$ cat config.mk
export PLATFORM = asap7
export DESIGN_NAME = alpaca_requant_axis
export DESIGN_NICKNAME = d
export VERILOG_FILES = /design/src/rtl/cx_types_pkg.sv /design/src/rtl/alpaca_axis_pipe_reg.sv /design/src/rtl/alpaca_requant_axis.sv
export SDC_FILE = /design/constraint.sdc
export NUM_CORES = 1
export LEC_CHECK = 0
export BUFFER_PORTS_ARGS = -buffer_cell BUFx4_ASAP7_75t_R
export CAP_MARGIN = 25
export CORE_MARGIN = 1.2
export CORE_UTILIZATION = 30
export CORNER = TC
export DETAILED_ROUTE_END_ITERATION = 10
export PLACE_DENSITY_LB_ADDON = 0.08
export SYNTH_ARGS = -nofsm -noshare
export SYNTH_HDL_FRONTEND = slang
export SYNTH_HIERARCHICAL = 1
export SYNTH_MINIMUM_KEEP_SIZE = 0
export SYNTH_SLANG_ARGS = --single-unit
$ cat constraint.sdc
# times in ps, capacitances in fF
create_clock -name clk -period 511 [get_ports clk]
set_input_delay 51.1 -clock clk [delete_from_list [all_inputs] [get_ports clk]]
set_output_delay 51.1 -clock clk [all_outputs]
set_load 2 [all_outputs]
$ cat src/rtl/cx_types_pkg.sv
// cx_types_pkg: shared fixed-point types plus requantizer constants and a reference
// convergent-round/saturate function.
package cx_types_pkg;
    localparam int WIDTH      = 16;
    localparam int FRAC_WIDTH = 15;
    localparam int REQ_DROP   = FRAC_WIDTH;
    localparam int REQ_LAT    = 2;

    typedef logic signed [WIDTH-1:0] sample_t;
    typedef logic signed [2*WIDTH:0] mac_t;
    typedef sample_t requant_t;

    typedef struct packed {
        logic     sat;
        requant_t d;
    } req_res_t;

    // Arithmetic reference: floor-divide, then bump by the remainder rule.
    function automatic req_res_t conv_round_sat(input mac_t x);
        longint v, q, rem, half, lim;
        req_res_t r;
        v    = longint'(x);
        half = longint'(1) <<< (REQ_DROP - 1);
        lim  = longint'(1) <<< (WIDTH - 1);
        q    = v >>> REQ_DROP;
        rem  = v - (q <<< REQ_DROP);
        if (rem > half || (rem == half && (q & 1) != 0))
            q = q + 1;
        r.sat = (q > lim - 1) || (q < -lim);
        r.d   = (q > lim - 1) ? requant_t'(lim - 1) : (q < -lim) ? requant_t'(-lim) : requant_t'(q);
        return r;
    endfunction
endpackage

$ cat src/rtl/alpaca_axis_pipe_reg.sv
// alpaca_axis_pipe_reg: one valid/data register slice; loads whenever it is empty
// or the downstream consumer is taking its contents.
module alpaca_axis_pipe_reg #(
    parameter int W = 8
) (
    input  logic         clk,
    input  logic         rst,
    input  logic         valid_i,
    input  logic [W-1:0] data_i,
    input  logic         ready_i,
    output logic         en_o,
    output logic         valid_o,
    output logic [W-1:0] data_o
);
    logic         valid_q;
    logic [W-1:0] data_q;

    assign en_o    = ~valid_q | ready_i;
    assign valid_o = valid_q;
    assign data_o  = data_q;

    always_ff @(posedge clk or posedge rst) begin
        if (rst) begin
            valid_q <= 1'b0;
            data_q  <= '0;
        end else if (en_o) begin
            valid_q <= valid_i;
            data_q  <= data_i;
        end
    end
endmodule

$ cat src/rtl/alpaca_requant_axis.sv
// alpaca_requant_axis: AXIS requantizer from mac_t to sample_t with convergent
// rounding, saturation, per-beat sat flag and a sticky saturation counter.
module alpaca_requant_axis
    import cx_types_pkg::*;
#(
    parameter int WIDTH      = cx_types_pkg::WIDTH,
    parameter int FRAC_WIDTH = cx_types_pkg::FRAC_WIDTH,
    parameter int TUSER_W    = 8,
    parameter int CNT_W      = 16
) (
    input  logic                 clk,
    input  logic                 rst,
    input  logic [2*WIDTH:0]     s_axis_tdata,
    input  logic                 s_axis_tvalid,
    output logic                 s_axis_tready,
    input  logic                 s_axis_tlast,
    input  logic [TUSER_W-1:0]   s_axis_tuser,
    output logic [WIDTH-1:0]     m_axis_tdata,
    output logic                 m_axis_tvalid,
    input  logic                 m_axis_tready,
    output logic                 m_axis_tlast,
    output logic [TUSER_W-1:0]   m_axis_tuser,
    output logic                 m_axis_sat,
    input  logic                 sat_clr,
    output logic [CNT_W-1:0]     sat_count
);
    localparam int MW  = 2*WIDTH + 1;
    localparam int D   = FRAC_WIDTH;
    localparam int RW  = MW + 1 - D;
    localparam int P1W = RW + 1 + TUSER_W;
    localparam int P2W = WIDTH + 2 + TUSER_W;
    localparam logic [D-1:0] HALF = {1'b1, {(D-1){1'b0}}};

    logic               en1, en2, v1, rnd_up, sat2_d;
    logic [RW-1:0]      r1_d, r1_q;
    logic               last1_q;
    logic [TUSER_W-1:0] user1_q;
    logic [RW-WIDTH:0]  up;
    logic [WIDTH-1:0]   d2_d;
    logic [CNT_W-1:0]   sat_count_d, sat_count_q;

    // Carry of (x + HALF-1 + x[D]) into the kept bits, without forming the full sum.
    always_comb begin
        rnd_up = (s_axis_tdata[D-1:0] > HALF) | ((s_axis_tdata[D-1:0] == HALF) & s_axis_tdata[D]);
        r1_d   = {s_axis_tdata[MW-1], s_axis_tdata[MW-1:D]} + {{(RW-1){1'b0}}, rnd_up};
    end

    assign s_axis_tready = en1;

    alpaca_axis_pipe_reg #(.W(P1W)) u_stage1 (
        .clk     (clk),
        .rst     (rst),
        .valid_i (s_axis_tvalid),
        .data_i  ({r1_d, s_axis_tlast, s_axis_tuser}),
        .ready_i (en2),
        .en_o    (en1),
        .valid_o (v1),
        .data_o  ({r1_q, last1_q, user1_q})
    );

    // Out of range exactly when the bits above the sample sign are not all equal.
    always_comb begin
        up     = r1_q[RW-1:WIDTH-1];
        sat2_d = (|up) & ~(&up);
        d2_d   = sat2_d ? {r1_q[RW-1], {(WIDTH-1){~r1_q[RW-1]}}} : r1_q[WIDTH-1:0];
    end

    alpaca_axis_pipe_reg #(.W(P2W)) u_stage2 (
        .clk     (clk),
        .rst     (rst),
        .valid_i (v1),
        .data_i  ({sat2_d, d2_d, last1_q, user1_q}),
        .ready_i (m_axis_tready),
        .en_o    (en2),
        .valid_o (m_axis_tvalid),
        .data_o  ({m_axis_sat, m_axis_tdata, m_axis_tlast, m_axis_tuser})
    );

    always_comb begin
        sat_count_d = sat_clr ? '0
                    : (m_axis_tvalid & m_axis_tready & m_axis_sat & ~(&sat_count_q)) ? sat_count_q + CNT_W'(1)
                    : sat_count_q;
    end

    always_ff @(posedge clk or posedge rst) begin
        if (rst)
            sat_count_q <= '0;
        else
            sat_count_q <= sat_count_d;
    end

    assign sat_count = sat_count_q;
endmodule

==> summary.md, run 1 <==
| Metric | Value |
|---|---|
| Status | finished clean |
| Residual DRC | 0 |
| DR iter-0 viols | 65 |
| Crit-path slowest cell | DFFASRHQNx1 |
| Number of fill cells | 1022 |
| Wire length per cell | ~2.0 microns |
| Antenna Cells | 0 |
| # hold bufs at CTS | 0 |
| Yosys top cell area share | between 40 and 50% |
| Largest net degree at the start of global routing | 31 |
| Register bit total from synthesis | 72 |
| CP arrival | 397 ps |
| Clock period minus worst slack | about 450 ps |
| Worst Setup Path Type | reg -> out |
| Vias in the first global route | between 4000 and 5000 |
| Clock latency on the worst-skew pair | between 60 and 70 ps |
| Final Setup Violations | 0 |
| Vias per cell | around 6.2 |
| Max stage delay on crit path | approximately 70 ps |
| Antenna Nets Post-Route | 0 |
| Async S/R FF share, synth | between 90% and 100% |
| Worst-path clk slew | around 25 ps |
| # port buffers | 90 |
| Fin crit share | around 90% |
| Row count | 52 |
| Synth Instances | roughly 430 |
| FF+latch area | between 20 and 30 sq um |
| Final hold vios | 0 |
| Dominant cells by area after synthesis | DFFASRHQNx1, OA21x2, AO21x2 |
| DR vias | about 4200 |
| Share of layout cells above drive strength 1 | a little over two fifths |
| NumNets Final | between 600 and 700 |
| Maxcap violations | 0 |
| Count leader, synth | INVx1 |
| RSZ-0062 raised after global routing | no |
| Area leader, netlist | DFFASRHQNx1 |
| Pwr/cell area | between 5000 and 6000 nW/um^2 |
| DR pass1 iterations | 3 |
| Syn. warnings | 34 |
| Worst endpoint required time | between 400 and 500 ps |
| Post-CTS Resized | 0 |
| Crit path max-delay family | buffers and inverters |
| Sequential area share after synthesis | ~45% |
| GPL Wtd Cong | ~0.53 |
| FMAX | 2.229 GHz |
| Least-Margin Pin Slew | about 260 ps |
| CTS HTree Levels | 3 |
| Synth cell types | 38 |
| Final setup TNS | 0 ps |
| DRT Wirelength | 1.369 mm |
| CTS tree | built |
| Die area | approximately 280 sq um |
| Relative slew slack | roughly 18% |
| CTS max path bufs | 2 |
| Post-CTS Setup Bufs | 0 |
| Gr usage total | 6.077% |
| Global-route wire length before repair | between 2 and 2.5 mm |
| Average cell area after synthesis | ~0.14 sq um |
| Final Total Pwr | 0.3995 mW |
| Main synth FF type | DFFASRHQNx1 |
| Maximum fanout along the worst path | 30 |
| Root buffer cell | BUFx4 |
| Worst Path Buf+Inv | 4 |
| Die H | around 17 microns |
| CP startpoint | u_stage2/valid_o$_DFFE_PP0P_ |
| Startpoint Class | register |
| CTS buffer count | 9 |
| Footprint of the multi-input gates | approximately 27 sq um |
| Hold Crit Start | sat_clr |
| Gr ovfl total | 0 |
| RR Startpoint | u_stage1/data_o[27]$_DFFE_PP0P_ |
| Crit. End Element | output pin |
| Core Area | roughly 200 sq um |
| Lkg Pwr | 53.04 nW |
| Area Overhead vs Synth | 22.68% |
| DPL Wire Length | 978.8 microns |
| Fin. max-slew vios | 0 |
| Ports | 91 |
| Clock Skew | around 4.4 ps |
| Crit path cell chain | BUFx3 > NOR2x2 > INVx1 > NOR2x2 > INVx1 > BUFx4 |
| Initial core utilization | between 30% and 40% |
| Synth top cells by count | INVx1, DFFASRHQNx1, OA21x2 |
| Die width | around 17 microns |
| Hold Crit Class | in -> reg |
| VDD IR-drop max | ~0.0012 V |
| Hold slack | slightly above 6 ps |
| Clk sinks | 72 |
| Synthesized area | around 61 sq um |
layer usage:
metal | track usage [%] | up-vias | routed length (microns)
M7 | 0 | - | 0
M6 | 0 | 0 | 0
M5 | 2.323 | 0 | 48
M4 | 1.837 | 54 | 88
M3 | 11.72 | 166 | 637
M2 | 13.91 | 2374 | 594
M1 | - | 1649 | -
final timing paths:
path                                                         to  cells after the start  slack [ps]
worst max-delay path                              s_axis_tready                      6          62
worst min-delay path                  sat_count[14]$_DFFE_PP0P_                      2           6
worst max register to register  u_stage2/data_o[11]$_DFFE_PP0P_                      7         147
worst min register to register         sat_count[3]$_DFFE_PP0P_                      1          67
max in group asynchronous       u_stage1/data_o[20]$_DFFE_PP0P_                      2         405
min in group asynchronous             sat_count[11]$_DFFE_PP0P_                      2          27
sequential cells by signal, summed over array words and instances, names as in the netlist:
name and count:
u_stage1/valid_o 1, u_stage2/data_o 26, u_stage1/data_o 28, u_stage2/valid_o 1, sat_count 16
metrics by stage:
stage          area, sq um  setup slack (ps)  instances  utilization, %
2_1_floorplan        64.28             203.9        503               -
3_5_place_dp         73.38             130.0        673           36.80
4_1_cts              75.16             54.72        689           37.69
5_1_grt              75.16             37.53        689           37.69
3_3_place_gp         73.38             133.1        673           36.80
6_report             75.16             62.43        689           37.69
area by class of cell:
cell class / instances / area share (%)
tie: 72 / 4.190
clock buffer: 12 / 1.959
inverter: 82 / 4.772
tap: 104 / 4.035
timing repair buffer: 93 / 12.57
sequential: 72 / 36.31
clock inverter: 4 / 0.4074
multi-input combinational: 250 / 35.75
report_power, final:
group / internal (mW) / switching [mW]
registers: 0.149 / 0.00578
logic: 0.0662 / 0.0600
clock network: 0.0561 / 0.0621
placed cells by master, fill, tap and decap left out, types with 11 or more instances in the layout:
| cell | n |
|---|---|
| DFFASRHQNx1 | 72 |
| OA21x2 | 55 |
| TIEHIx1 | 72 |
| INVx1 | 82 |
| XOR2x2 | 11 |
| AO21x1 | 34 |
| AO21x2 | 47 |
| AND3x1 | 13 |
| BUFx4 | 99 |
| NAND2x1 | 13 |
cell families after synthesis:
family	count (synthesis)	share of synthesized area (%)
compound gates	144	23.96
buf+inv	109	11.38
simple gates	89	15.42
flops	72	44.55
xor+xnor	17	4.474
other cells	3	0.2142
Power figures use the tool's default switching activity.
==> run 2, diff against run 1 <==
- BUFFER_PORTS_ARGS: -buffer_cell BUFx4_ASAP7_75t_R -> -buffer_cell BUFx2_ASAP7_75t_R
- clock period: 511 -> 460 ps (I/O delays scaled with it)
==> run 2 against run 1 <==
Against the previous run:
- worst hold slack gained 5.1 ps
- sequential power increased by 11%
- combinational power up 3%
- critical path type unchanged
- largest power group unchanged
==> summary.md, run 2 (synthesis gave the netlist of run 1 again) <==
| Metric | Value |
|---|---|
| Status | finished clean |
| M2 WL | 599 microns |
| Worst endpoint required time | roughly 410 ps |
| DR vias | approximately 4300 |
| CTS max path bufs | 2 |
| Lkg Pwr | between 40 and 50 nW |
| Gr ovfl total | 0 |
| Worst-path clk slew | 27 ps |
| Worst Setup Path Type | reg -> out |
| Initial core utilization | a little under a third |
| # port buffers | 90 |
| Root buffer cell | BUFx4 |
| Commonest non-fill, non-tap cell in the layout | BUFx2 |
| Vias per cell | between 6 and 7 |
| Hold Crit Class | in -> reg |
| Die width | approximately 17 microns |
| CTS tree | built |
| Worst r2r dst | u_stage2/data_o[11]$_DFFE_PP0P_ |
| Reg2reg path depth | 7 |
| Final hold vios | 0 |
| Clk sinks | slightly above 70 |
| Vias in the first global route | about 4200 |
| Largest net degree at the start of global routing | 31 |
| Antenna Nets Post-Route | 0 |
| DPL Wire Length | 974.9 microns |
| NumNets Final | between 600 and 700 |
| Startpoint Class | register |
| Max FFs per register | 28 |
| Footprint of the multi-input gates | roughly 27 sq um |
| RSZ-0062 raised after global routing | no |
| Crit. End Element | output pin |
| Commonest non-fill, non-tap cells in the layout | BUFx2, INVx1, DFFASRHQNx1, TIEHIx1, OA21x2 |
| M4 wire length | just over 100 microns |
| Pwr/cell area | between 5000 and 6000 nW/um^2 |
| DR iter-0 viols | 60 |
| Residual DRC | 0 |
| Wire length per cell | 2.025 microns |
| Capture point of the worst path | s_axis_tready |
| CP startpoint | u_stage2/valid_o$_DFFE_PP0P_ |
| Final setup TNS | 0 ps |
| Worst Path Buf+Inv | 4 |
| Relative slew slack | ~17% |
| Clock Skew | 4.636 ps |
| Fin. max-slew vios | 0 |
| DRT Wirelength | between 1 and 1.5 mm |
| Antenna Cells | 0 |
| CP arrival | between 300 and 400 ps |
| GPL Wtd Cong | 0.5159 |
| Post-CTS Resized | 0 |
| DR WL M3 | about 650 microns |
| Crit path max-delay family | buffers and inverters |
| Final Setup Violations | 0 |
| Core Area | 199.4 sq um |
| Crit path cell chain | BUFx3 > NOR2x2 > INVx1 > NOR2x2 > INVx1 > BUFx2 |
| R2r setup slk | roughly 97 ps |
| Gr usage total | 6.199% |
| Share of layout cells above drive strength 1 | 43.63% |
| Maxcap violations | 0 |
| Ports | between 90 and 100 |
| Place WS | 103.3 ps |
| Die area | 278.6 sq um |
| Crit-path slowest cell | DFFASRHQNx1 |
| Area Overhead vs Synth | 18.92% |
| CP Depth | 6 |
| Least-Margin Pin Slew | 266.5 ps |
| RR Startpoint | u_stage1/data_o[27]$_DFFE_PP0P_ |
| Number of fill cells | approximately 1100 |
| Clock latency on the worst-skew pair | 64 ps |
| Row count | 52 |
| Max stage delay on crit path | between 60 and 70 ps |
| CTS HTree Levels | 3 |
| Fin crit share | around four fifths |
| VDD IR-drop max | around 0.0015 V |
| Clock period minus worst slack | approximately 370 ps |
| FMAX | 2.727 GHz |
| DR pass1 iterations | 2 |
| Final WS setup | 93.35 ps |
| CTS buffer count | 9 |
| FF+latch area | between 20 and 30 sq um |
| Die H | roughly 17 microns |
| Final Total Pwr | ~0.44 mW |
| Maximum fanout along the worst path | 30 |
| Global-route wire length before repair | roughly 2.2 mm |
run 2: cell types whose count changed in the layout (fill, tap and decap cells not counted), sizes merged:
cell / change
BUF: +4
run 2: final cells by class:
class,count,share of cell area (%)
Tap cell,104,4.162
Inverter,82,4.923
Tie cell,72,4.323
Timing Repair Buffer,97,9.806
Clock buffer,12,2.021
Clock inverter,4,0.4203
Sequential cell,72,37.46
Multi-Input combinational cell,250,36.88
run 2: tightest hold or removal path, delay by kind of cell:
kind            cells  cell delay, ps
buf+inv             1              15
compound gates      2              34
run 2: report_power, final:
part           switching [mW]  internal [mW]
Sequential            0.00623          0.166
Combinational          0.0674         0.0624
Clock                  0.0710         0.0623
Total                   0.145          0.291
run 2: how the worst min path moves through the flow:
stage / end / cells past startpoint / slack (ps) / start
final: u_stage1/data_o[7]$_DFFE_PP0P_ / 3 / 11 / s_axis_tuser[7]
after global routing: u_stage1/data_o[7]$_DFFE_PP0P_ / 3 / 7 / s_axis_tuser[7]
after CTS: u_stage1/data_o[7]$_DFFE_PP0P_ / 3 / 10 / s_axis_tuser[7]
after detailed placement: sat_count[3]$_DFFE_PP0P_ / 1 / 69 / sat_count[3]$_DFFE_PP0P_
after global placement: sat_count[3]$_DFFE_PP0P_ / 1 / 69 / sat_count[3]$_DFFE_PP0P_
after floorplan: u_stage1/valid_o$_DFFE_PP0P_ / 1 / 56 / s_axis_tvalid
run 2: routing by layer:
layer	track usage, %	part of all wire [%]	up-vias
M5	2.020	3.3	0
M6	0	0	0
M4	2.087	7.3	52
M7	0	0	-
M1	-	-	1656
M3	12.01	47	176
M2	14.25	43	2446
run 2: stage by stage:
step                      instances  hold slack, ps  instance area (sq um)  util (%)
after floorplan                 503           56.34                  64.28         -
after global placement          675           68.75                  70.93     35.57
after detailed placement        675           68.72                  70.93     35.57
after CTS                       693           10.41                  72.86     36.54
after global routing            693           7.110                  72.86     36.54
final                           693           11.18                  72.86     36.54
run 2: repair_timing:
action / in CTS / in global routing
setup buffers: 0 / 0
hold buffers: 2 / 0
endpoints found under the setup margin: 0 / 0
endpoints found under the hold margin: 2 / 0
==> run 3, diff against run 2 <==
- ABC_AREA: unset -> 1
- clock period: 460 -> 345 ps (I/O delays scaled with it)
==> run 3 against run 2 <==
Against the previous run:
- synthesized area increased by 13%
- wire length increased by 3.1%
- sequential cell count unchanged
- clock-buffer cell count increased by 1
- cell area increased by 15%
- critical path type is now reg -> reg
- critical endpoint is now sat_count[1]$_DFFE_PP0P_
- highest routed layer unchanged
==> summary.md, run 3 <==
| Metric | Value |
|---|---|
| Residual DRC | 0 |
| Final hold vios | 0 |
| Xor-xnor portion of the synthesized cell area | approximately 3.5% |
| Ports | roughly 90 |
| Vias per cell | about 6 |
| # port buffers | 90 |
| Commonest non-fill, non-tap cells in the layout | OAI21x1, BUFx2, INVx1 |
| DRT Wirelength | 1.446 mm |
| Register bit total from synthesis | slightly above 70 |
| Hold slack | ~3.5 ps |
| Crit. End Element | register |
| Fin crit share | 88.03% |
| Count leader, synth | OAI21x1 |
| DPL Wire Length | 1.131 mm |
| Share of layout cells above drive strength 1 | roughly 27% |
| CTS HTree Levels | 3 |
| Synthesized area | a little under 70 sq um |
| Yosys top cell area share | about two fifths |
| Commonest non-fill, non-tap cell in the layout | OAI21x1 |
| Footprint of the multi-input gates | between 30 and 40 sq um |
| Root buffer cell | BUFx4 |
| Clock period minus worst slack | 303.7 ps |
| Maxcap violations | 0 |
| Crit-path slowest cell | DFFASRHQNx1 |
| CTS tree | built |
| Worst-path clk slew | roughly 24 ps |
| Status | finished clean |
| Pwr/cell area | roughly 7700 nW/um^2 |
| CP Depth | 7 |
| Simple-gate share of the synthesized area | around a fifth |
| Dominant cells by area after synthesis | DFFASRHQNx1, OAI21x1, INVx1 |
| Wire length per cell | between 1.5 and 2 microns |
| DR pass1 iterations | 3 |
| Gate power share | 30.4% |
| CTS buffer count | 9 |
| Compound-gate portion of the synthesized area | around a quarter |
| Async S/R FF share, synth | 100.0% |
| Reg2reg path depth | 7 |
| Largest family of logic cells by synthesized area | compound AO/OA/AOI/OAI gates |
| Internal Dissipation | between 0.4 and 0.5 mW |
| Sw Share | 37.52% |
| DR iter-0 viols | 66 |
| Row count | 55 |
| Final non-filler cell total | 800 |
| Maximum fanout along the worst path | 8 |
| Hold depth | 5 |
| Psw | between 0.2 and 0.25 mW |
| Final Setup Violations | 0 |
| Least-Margin Pin Slew | approximately 260 ps |
| Post-CTS Resized | 0 |
| GPL Wtd Cong | 0.5388 |
| Clk sinks | 72 |
| # hold bufs at CTS | 21 |
| Largest net degree at the start of global routing | 55 |
| Die width | roughly 18 microns |
| Worst Path Buf+Inv | 1 |
| Main synth FF type | DFFASRHQNx1 |
| Dpl cells | between 700 and 800 |
| Area leader, netlist | DFFASRHQNx1 |
| Worst Setup Path Type | reg -> reg |
| Die area | approximately 310 sq um |
| Gr usage total | 5.989% |
| Post-CTS Setup Bufs | 0 |
| FF+latch area | around 27 sq um |
| Vias in the first global route | ~4700 |
| NumNets Final | 732 |
| Area Overhead vs Synth | 20.44% |
| Core Area | 224.5 sq um |
| CP arrival | 353 ps |
| Antenna Cells | 0 |
| Syn. warnings | 34 |
| Gr ovfl total | 0 |
| Crit path max-delay family | simple AND/OR/NAND/NOR gates |
| Number of fill cells | roughly 1200 |
| Max stage delay on crit path | between 70 and 80 ps |
| Final setup TNS | 0 ps |
| Clock latency on the worst-skew pair | approximately 64 ps |
| Global-route wire length before repair | roughly 2.4 mm |
| Flop pwr share | 40.4% |
| Startpoint Class | register |
| Lkg Pwr | 52.17 nW |
| Synth cell types | 30 |
| Crit path cell chain | NOR2x1 > NAND2x2 > NOR2x2 > AOI21x1 > BUFx3 > AND2x2 > AO21x1 |
| DR vias | around 4800 |
| Worst endpoint required time | 394 ps |
| CTS max path bufs | 2 |
| Clock Skew | 3.849 ps |
| Average cell area after synthesis | 0.1370 sq um |
| Die H | roughly 18 microns |
| Relative slew slack | between 10% and 20% |
| Antenna Nets Post-Route | 0 |
| Initial core utilization | a little under a third |
| Clk pwr share | between 20% and 30% |
| Sequential area share after synthesis | roughly two fifths |
| RSZ-0062 raised after global routing | no |
| Max FFs per register | 28 |
| Adder-cell share of the synthesized area | 0% |
| Synth Instances | 506 |
| Synth top cells by count | OAI21x1, INVx1, DFFASRHQNx1 |
| FMAX | around 3.3 GHz |
| Hold Crit Class | in -> reg |
| Fin. max-slew vios | 0 |
| VDD IR-drop max | approximately 0.0020 V |
run 3: cell types whose count changed in the layout (fill, tap and decap cells not counted), moves of 5 or more:
cell / change
AND2x2: +6
AND3x1: -5
AND3x2: -7
AO21x1: -12
AO21x2: -47
AOI21x1: +16
BUFx2: +20
INVx1: +10
NAND2x1: +20
NOR2x1: +30
OA21x2: -53
OAI21x1: +120
run 3: metal layers:
layer / part of all wire (%) / global-route usage (%) / wire, microns
M7: 0 / 0 / 0
M6: 0 / 0 / 0
M5: 3.7 / 1.981 / 53
M4: 5.2 / 1.669 / 75
M3: 49 / 11.93 / 708
M2: 42 / 13.67 / 608
run 3: kinds of logic after synthesis:
logic type / count (synthesis)
xor+xnor: 15
flops: 72
simple gates: 131
compound gates: 163
buf+inv: 122
other cells: 3
run 3: tightest hold or removal path, delay by kind of cell:
family,cells,cell delay (ps)
AO/OA/AOI/OAI,3,25
buffers and inverters,2,25
run 3: path summary, 6_finish.rpt:
path	startpoint	to	slack, ps
min	s_axis_tdata[15]	u_stage1/data_o[9]$_DFFE_PP0P_	4
max reg2reg	sat_count[2]$_DFFE_PP0P_	sat_count[1]$_DFFE_PP0P_	41
max	sat_count[2]$_DFFE_PP0P_	sat_count[1]$_DFFE_PP0P_	41
min in group asynchronous	rst	sat_count[15]$_DFFE_PP0P_	6
min reg2reg	u_stage1/data_o[24]$_DFFE_PP0P_	u_stage1/data_o[24]$_DFFE_PP0P_	55
max in group asynchronous	rst	u_stage1/data_o[12]$_DFFE_PP0P_	264
run 3: final cells by class:
cell class                 count  share of cell area, %
multi-input combinational    309                  40.93
sequential                    72                  32.69
timing repair buffer         123                  11.07
inverter                      98                  5.378
tap                          110                  3.841
tie                           72                  3.772
clock buffer                  13                  2.043
clock inverter                 3                 0.2794
run 3: per-stage QoR:
step	util (%)	setup WS (ps)	power (mW)	area, sq um
after floorplan	-	71.24	0.4165	72.35
after global placement	35.61	45.65	0.4613	79.96
after detailed placement	35.61	42.77	0.4625	79.96
after CTS	37.16	40.50	0.6532	83.43
after global routing	37.19	31.47	0.6747	83.50
final	37.19	41.31	0.6452	83.50
run 3: power by group through the flow:
stage,sequential [mW],combinational (mW),clock (mW)
2_1_floorplan,0.262,0.154,0
3_3_place_gp,0.267,0.195,0
3_5_place_dp,0.268,0.195,0
4_1_cts,0.262,0.199,0.193
5_1_grt,0.264,0.210,0.201
6_report,0.261,0.196,0.188
